--- config.mk ---
export PLATFORM = ihp-sg13g2
export DESIGN_NAME = bcd_serial
export DESIGN_NICKNAME = d
export VERILOG_FILES = /design/src/rtl/bcd_serial_pkg.sv /design/src/rtl/bcd_add3.sv /design/src/rtl/bcd_serial.sv
export SDC_FILE = /design/constraint.sdc
export NUM_CORES = 1
export LEC_CHECK = 0
export BUFFER_PORTS_ARGS = -buffer_cell sg13g2_buf_2
export CAP_MARGIN = 20
export CORE_MARGIN = 22
export CORE_UTILIZATION = 41
export CTS_CLUSTER_DIAMETER = 200
export CTS_CLUSTER_SIZE = 8
export DETAILED_ROUTE_END_ITERATION = 8
export PLACE_DENSITY = 0.58
export SLEW_MARGIN = 20
export SYNTH_ARGS = -nofsm -noshare
export SYNTH_HDL_FRONTEND = slang
export SYNTH_SLANG_ARGS = --single-unit
--- constraint.sdc ---
create_clock -name clk -period 1.1 [get_ports clk]
set_input_delay 0.055 -clock clk [delete_from_list [all_inputs] [get_ports clk]]
set_output_delay 0.055 -clock clk [all_outputs]
set_load 0.05 [all_outputs]
--- src/rtl/bcd_serial_pkg.sv ---
`default_nettype none
// ============================================================================
// Module      : bcd_serial_pkg
// Description : Shared types and constants for the serial binary-to-BCD
//               converter.
// Revision    : 1.0 - initial release
// ============================================================================
package bcd_serial_pkg;

    localparam int DIGIT_W        = 4;
    localparam int ADD3_THRESHOLD = 5;
    localparam int ADD3_OFFSET    = 3;

    typedef logic [1:0] state_t;

    localparam state_t IDLE  = 2'd0;
    localparam state_t SHIFT = 2'd1;
    localparam state_t DONE  = 2'd2;

endpackage
`default_nettype wire

--- src/rtl/bcd_add3.sv ---
`default_nettype none
// ============================================================================
// Module      : bcd_add3
// Description : Double-dabble digit correction: adds 3 to a BCD digit >= 5.
// Revision    : 1.0 - initial release
// ============================================================================
module bcd_add3
    import bcd_serial_pkg::*;
(
    input  logic [DIGIT_W-1:0] i_digit,
    output logic [DIGIT_W-1:0] o_digit
);

    // 4-bit wrap is intentional: a corrected digit never exceeds 12
    assign o_digit = (i_digit >= DIGIT_W'(ADD3_THRESHOLD))
                   ? i_digit + DIGIT_W'(ADD3_OFFSET)
                   : i_digit;

endmodule
`default_nettype wire

--- src/rtl/bcd_serial.sv ---
`default_nettype none
// ============================================================================
// Module      : bcd_serial
// Description : Sequential double-dabble binary-to-BCD converter, one bit per
//               clock, with start/done handshake and held result.
//               Define BCD_SERIAL_AUTO_EN for free-running conversion.
// Revision    : 1.0 - initial release
// ============================================================================
module bcd_serial
    import bcd_serial_pkg::*;
#(
    parameter int IN_WIDTH = 6,
    parameter int DIGITS   = 2
) (
    input  logic                  clk,
    input  logic                  rst_n,
    input  logic                  start,
    input  logic [IN_WIDTH-1:0]   in,
    output logic                  busy,
    output logic                  done,
    output logic [4*DIGITS-1:0]   bcd,
    output logic                  ovf
);

    localparam int c_CNT_W = $clog2(IN_WIDTH + 1);
    localparam int c_BCD_W = DIGIT_W * DIGITS;
    localparam logic [c_CNT_W-1:0] c_CNT_LOAD = c_CNT_W'(IN_WIDTH - 1);
    localparam logic [c_CNT_W-1:0] c_CNT_ONE  = c_CNT_W'(1);

    state_t               r_state;
    logic [IN_WIDTH-1:0]  r_shreg;
    logic [c_BCD_W-1:0]   r_scratch;
    logic                 r_sticky;
    logic [c_CNT_W-1:0]   r_cnt;
    logic [c_BCD_W-1:0]   r_bcd;
    logic                 r_ovf;
    logic                 r_done;

    logic [c_BCD_W-1:0]   w_adj;
    logic [c_BCD_W-1:0]   w_scratch_next;
    logic                 w_start;

`ifdef BCD_SERIAL_AUTO_EN
    logic w_unused_start;
    assign w_unused_start = start;
    assign w_start        = 1'b1;
`else
    assign w_start        = start;
`endif

    generate
        for (genvar g = 0; g < DIGITS; g++) begin : g_digit
            bcd_add3 u_add3 (
                .i_digit (r_scratch[g*DIGIT_W +: DIGIT_W]),
                .o_digit (w_adj[g*DIGIT_W +: DIGIT_W])
            );
        end
    endgenerate

    // The bit leaving the top corrected digit carries weight 10^DIGITS
    assign w_scratch_next = {w_adj[c_BCD_W-2:0], r_shreg[IN_WIDTH-1]};

    always_ff @(posedge clk) begin
        if (!rst_n) begin
            r_state   <= IDLE;
            r_shreg   <= '0;
            r_scratch <= '0;
            r_sticky  <= 1'b0;
            r_cnt     <= '0;
            r_bcd     <= '0;
            r_ovf     <= 1'b0;
            r_done    <= 1'b0;
        end else begin
            r_done <= 1'b0;
            case (r_state)
                IDLE: begin
                    if (w_start) begin
                        r_shreg   <= in;
                        r_scratch <= '0;
                        r_sticky  <= 1'b0;
                        r_cnt     <= c_CNT_LOAD;
                        r_state   <= SHIFT;
                    end
                end
                SHIFT: begin
                    r_scratch <= w_scratch_next;
                    r_shreg   <= r_shreg << 1;
                    if (w_adj[c_BCD_W-1]) begin
                        r_sticky <= 1'b1;
                    end
                    if (r_cnt == '0) begin
                        r_state <= DONE;
                    end else begin
                        r_cnt <= r_cnt - c_CNT_ONE;
                    end
                end
                DONE: begin
                    r_bcd   <= r_scratch;
                    r_ovf   <= r_sticky;
                    r_done  <= 1'b1;
                    r_state <= IDLE;
                end
                default: begin
                    r_state <= IDLE;
                end
            endcase
        end
    end

    assign busy = (r_state != IDLE);
    assign done = r_done;
    assign bcd  = r_bcd;
    assign ovf  = r_ovf;

endmodule
`default_nettype wire
==> results.py, run 1 <==
metrics = {
    "critical_path": {
        "worstPathMaxFanout": 8,
        "reg2reg_setup_slack_ns": 0.13,
        "r2r-end": "r_scratch[0]",
        "startpoint_type": "flip-flop",
        "crit_arrival_ns": 1.06,
        "cp-end-kind": "flip-flop",
        "reg2reg_depth": 5,
        "worstPathRequired_ns": 1.19,
        "crit_type": "reg2reg",
        "r2r_start": "r_state[0]",
    },
    "placement": {
        "hpwl_um": 3670,
        "place_inst": 214,
        "gp_congestion": 0.506,
        "io_buffer_count": 19,
    },
    "yosys": {
        "yosysUniqueCellTypes": 24,
        "ys_ff_latch": 30,
        "synth-seq-area-share": 0.548,
        "yosys_warnings": 1,
        "synth.cell_area_sq_um": 2680,
        "syn_area_per_cell_sq_um": 16.5,
        "synthCells": 162,
    },
    "cells_and_area": {
        "regArea_sq_um": 1470,
        "fillers": 379,
        "fin_cells": 225,
        "nNetsFinal": 234,
        "antenna-diode-count": 0,
        "multi_input_area_sq_um": 1070,
        "area_growth_pct": 19.6,
        "final_common_cell": "o21ai_1",
        "final_cell_mix": "o21ai_1 (32), dfrbpq_1 (30), tiehi (30)",
        "drive_gt1_frac": 0.156,
    },
    "clock_network": {
        "clock_path_buffers": 2,
        "insertion_delay_ns": 0.22,
        "cts_buffers": 9,
        "postCtsSetupRepairBufs": 0,
        "clk_pin_slew_worst_paths_ns": 0.04,
        "root_buffer": "buf_4",
        "h-tree-depth": 3,
        "cts.sinks": 30,
        "cts_tree": "built",
        "cts-resized-gates": 0,
        "cts_hold_buffers": 0,
    },
    "die": {
        "core_sq_um": 6400,
        "start_util": 0.419,
        "taps": 0,
        "die_y_um": 125,
        "rows": 21,
        "pin_count": 20,
        "die_x_um": 125,
        "dieArea_sq_um": 15600,
    },
    "global_route": {
        "grt_usage": 0.0444,
        "overflow": 0,
        "antenna_found_initial": 0,
        "grt_pass1_wl_um": 7500,
        "grt_start_max_net_pins": 9,
        "grt_pass1_vias": 1265,
    },
    "sta": {
        "max_freq_mhz": 1030,
        "hold_ws_ns": 0.0503,
        "hold_viol_final": 0,
        "rsz0062_at_grt": "false",
        "finalMaxSlewViolations": 0,
        "final.setup_skew_ns": 0.00455,
        "fin_crit_sh": 0.883,
        "tightest_slew_ns": 0.214,
        "drv_fanout": 0,
        "slew_headroom": 0.914,
        "setup_viol": 0,
        "min_period_ns": 0.972,
        "fin_setup_tns_ns": 0,
    },
    "drt": {
        "wl_metal3_um": 1990,
        "drt-metal2-wl_um": 2620,
        "metal4_length_um": 89,
        "dr_total_vias": 1276,
        "drtPass1Iterations": 4,
        "postRouteAntennaNets": 0,
        "viasPerCell": 5.67,
        "drc_errors": 0,
        "routed_wl_um": 4710,
        "drt-initial-drc-count": 54,
        "drt-wirelength-per-cell_um": 20.9,
    },
    "hold_path": {
        "hp-start": "in[0]",
        "min_path_cells": 3,
        "holdPathEnd": "r_shreg[0]",
        "worstHoldPathType": "in2reg",
    },
    "pwr": {
        "ir_drop_v": 0.00377,
        "p_per_area_nw_per_um2": 719,
        "p_leak_nw": 213,
    },
    "job": {
        "cap_violations": 0,
    },
    "outcome": {
        "status": "completed",
    },
}
==> cell type report <==
type / count / area share
clock buffers: 9 / 0.0408
clock inverters: 2 / 0.00340
inverters: 4 / 0.00736
multi-input cells: 119 / 0.335
flip-flops and latches: 30 / 0.459
tie cells: 30 / 0.0680
repair buffers: 31 / 0.0866
==> Yosys cell counts <==
cell type  number  share of area
a21oi_2         3          0.016
a221oi_1        1         0.0054
nor3_1          6          0.020
dfrbpq_1       30           0.55
nor2_1         11          0.030
and2_1          2         0.0068
o21ai_1        32           0.11
a22oi_1         5          0.020
or2_1           2         0.0068
buf_8           1         0.0088
nor2b_1         2         0.0068
a21oi_1        16          0.054
buf_4           4          0.022
nand2b_1        8          0.027
nor2_2          1         0.0041
nand2_1        24          0.065
xor2_1          2          0.011
buf_1           2         0.0054
nand3b_1        2         0.0095
a21o_1          2         0.0095
tiehi           1         0.0027
buf_2           1         0.0034
inv_1           3         0.0061
inv_2           1         0.0027
==> logic make-up after synthesis <==
family / Yosys count / share of synthesized area
compound gates: 59 / 0.214
xor+xnor: 2 / 0.0108
buf+inv: 12 / 0.0481
flops: 30 / 0.548
other cells: 1 / 0.00271
simple gates: 58 / 0.176
==> how the worst max path moves through the flow <==
| stage | startpoint | end | slack, ns | depth (start not counted) |
|---|---|---|---|---|
| after global routing | r_state[0] | r_shreg[2] | 0.04 | 5 |
| after global placement | r_state[0] | r_scratch[0] | 0.14 | 5 |
| after detailed placement | r_state[0] | r_shreg[2] | 0.13 | 5 |
| after CTS | r_state[0] | r_shreg[2] | 0.11 | 5 |
| final | r_state[0] | r_scratch[0] | 0.13 | 5 |
| after floorplan | r_state[0] | r_scratch[2] | 0.36 | 5 |
==> stage by stage <==
stage          worst slack, ns  total power [W]  area, sq um   util
6_report                 0.128          0.00230         3200  0.501
5_1_grt                 0.0434          0.00239         3200  0.501
4_1_cts                  0.110          0.00232         3200  0.501
3_5_place_dp             0.135          0.00176         3060  0.478
3_3_place_gp             0.135          0.00176         3060  0.478
2_1_floorplan            0.361          0.00171         2890      -
==> where the power goes <==
group / internal, W / switching [W] / total [W]
Clock: 0.000304 / 0.000251 / 0.000555
Combinational: 0.0000762 / 0.000120 / 0.000196
Sequential: 0.00153 / 0.0000240 / 0.00155
Total: 0.00191 / 0.000395 / 0.00230
==> worst max-delay path, stage by stage, from the launching register on <==
cell and delay, ns:
dfrbpq_1 0.24, or2_1 0.15, a21oi_2 0.16, buf_1 0.17
nand2_1 0.08, o21ai_1 0.04
==> registers in the layout, summed over array words and instances (netlist names) <==
| name | count |
|---|---|
| ovf | 1 |
| r_cnt | 3 |
| bcd | 8 |
| r_shreg | 6 |
| r_scratch | 8 |
| done | 1 |
| r_sticky | 1 |
| r_state | 2 |
==> layer usage <==
| layer | GRT usage | part of all wire | up-vias |
|---|---|---|---|
| Metal1 | - | - | 675 |
| Metal2 | 0.114 | 0.56 | 567 |
| Metal3 | 0.0693 | 0.42 | 32 |
| Metal4 | 0 | 0.019 | 2 |
| Metal5 | 0 | 0.00042 | - |
No activity file was read; power rests on OpenSTA's default activity.
==> run 2: changes to the inputs <==
==> constraint.sdc (replaced) <==
create_clock -name clk -period 1 [get_ports clk]
set_input_delay 0.05 -clock clk [delete_from_list [all_inputs] [get_ports clk]]
set_output_delay 0.05 -clock clk [all_outputs]
set_load 0.05 [all_outputs]
==> results.py, run 2 (synthesis gave the netlist of run 1 again) <==
metrics = {
    "sta": {
        "final.setup_skew_ns": 0.00320,
        "finalMaxSlewViolations": 0,
        "max_freq_mhz": 1110,
        "min_period_ns": 0.901,
        "hold_ws_ns": 0.0115,
        "setup_viol": 0,
        "drv_fanout": 0,
        "hold_viol_final": 0,
        "tightest_slew_ns": 0.239,
        "slew_headroom": 0.905,
        "rsz0062_at_grt": "false",
        "fin_setup_tns_ns": 0,
        "fin_crit_sh": 0.901,
    },
    "global_route": {
        "grt_pass1_vias": 1294,
        "grt_start_max_net_pins": 9,
        "overflow": 0,
        "grt_pass1_wl_um": 7690,
        "grt_usage": 0.0445,
        "antenna_found_initial": 0,
    },
    "critical_path": {
        "startpoint_type": "flip-flop",
        "worstPathCellList": "buf_4, buf_4, or2_1, buf_4",
        "worstPathMaxFanout": 8,
        "worstPathRequired_ns": 0.95,
        "cp-end-kind": "output pin",
        "crit_type": "reg2out",
        "path_common_cell": "buf_4",
        "crit_arrival_ns": 0.85,
        "cp_slowest_cell": "dfrbpq_2",
        "slowest_delay_ns": 0.20,
    },
    "drt": {
        "drc_errors": 0,
        "drt-wirelength-per-cell_um": 20.5,
        "drt-initial-drc-count": 62,
        "drtPass1Iterations": 4,
        "routed_wl_um": 4660,
        "top_layer": "Metal4",
        "drt-metal2-wl_um": 2750,
        "wl_metal3_um": 1870,
        "metal4_length_um": 38,
        "dr_total_vias": 1252,
        "viasPerCell": 5.52,
        "postRouteAntennaNets": 0,
    },
    "placement": {
        "postPlaceCellArea_sq_um": 3070,
        "hpwl_um": 3620,
        "gp_congestion": 0.510,
        "io_buffer_count": 19,
    },
    "die": {
        "die_y_um": 125,
        "start_util": 0.419,
        "pin_count": 20,
        "core_sq_um": 6400,
        "rows": 21,
        "taps": 0,
        "die_x_um": 125,
        "dieArea_sq_um": 15600,
    },
    "cells_and_area": {
        "nNetsFinal": 236,
        "multi_input_area_sq_um": 1080,
        "area_growth_pct": 20.6,
        "finalInstanceArea_sq_um": 3230,
        "antenna-diode-count": 0,
        "utilization": 0.505,
        "final_cell_mix": "o21ai_1 (32), tiehi (30), dfrbpq_1 (29)",
        "regArea_sq_um": 1470,
        "final_common_cell": "o21ai_1",
        "drive_gt1_frac": 0.176,
        "fillers": 408,
    },
    "clock_network": {
        "cts_buffers": 9,
        "h-tree-depth": 3,
        "root_buffer": "buf_4",
        "insertion_delay_ns": 0.22,
        "cts_tree": "built",
        "cts.sinks": 30,
        "postCtsSetupRepairBufs": 0,
        "clk_pin_slew_worst_paths_ns": 0.04,
        "clock_path_buffers": 2,
    },
    "pwr": {
        "combPwrFrac": 0.089,
        "p_sw_frac": 0.177,
        "seq_power_share": 0.666,
        "intPower_w": 0.00211,
        "p_per_area_nw_per_um2": 792,
        "power.switching_w": 0.000454,
        "share_clk_of_total_power": 0.245,
        "ir_drop_v": 0.00451,
        "p_leak_nw": 204,
    },
    "hold_path": {
        "worstHoldPathType": "in2reg",
    },
    "job": {
        "cap_violations": 0,
    },
    "outcome": {
        "status": "completed",
    },
}
## run 2: timing repair
item	4_1_cts	5_1_grt
gates cloned	0	0
hold buffers	0	0
endpoints found under the setup margin	1	3
resized for setup	2	4
## run 2: power groups by stage
stage          Clock [W]  Combinational [W]  Sequential [W]
2_1_floorplan          0           0.000165         0.00172
3_3_place_gp           0           0.000212         0.00172
3_5_place_dp           0           0.000216         0.00172
4_1_cts         0.000645           0.000221         0.00170
5_1_grt         0.000693           0.000252         0.00171
6_report        0.000628           0.000227         0.00170
## run 2: stage by stage
| step | power (W) | worst slack [ns] | std cells |
|---|---|---|---|
| 5_1_grt | 0.00265 | 0.0394 | 227 |
| 3_5_place_dp | 0.00194 | 0.0878 | 216 |
| 3_3_place_gp | 0.00193 | 0.0809 | 216 |
| 6_report | 0.00256 | 0.0986 | 227 |
| 2_1_floorplan | 0.00188 | 0.261 | 191 |
| 4_1_cts | 0.00257 | 0.0163 | 227 |
## run 2: layout make-up
type / count / area share
Timing Repair Buffer: 33 / 0.0926
Clock buffer: 9 / 0.0404
Inverter: 4 / 0.00730
Clock inverter: 2 / 0.00337
Multi-Input combinational cell: 119 / 0.334
Tie cell: 30 / 0.0673
Sequential cell: 30 / 0.455
## run 2: final timing paths
check | start | to | slack [ns] | depth (start not counted)
min reg2reg | r_shreg[2] | r_shreg[2] | 0.28 | 2
min | in[0] | r_shreg[0] | 0.01 | 3
max | r_state[0] | busy | 0.1 | 4
max reg2reg | r_state[0] | r_sticky | 0.12 | 5
## run 2: metal layers
metal   track usage  up-vias
Metal1            -      684
Metal4            0        0
Metal3       0.0653       10
Metal5            0        -
Metal2        0.120      558
## run 2: worst max-delay path, delay by kind of cell, from the launching register on
family	cells	cell delay, ns
AND/OR/NAND/NOR	1	0.08
flip-flops	1	0.20
buffers and inverters	3	0.35
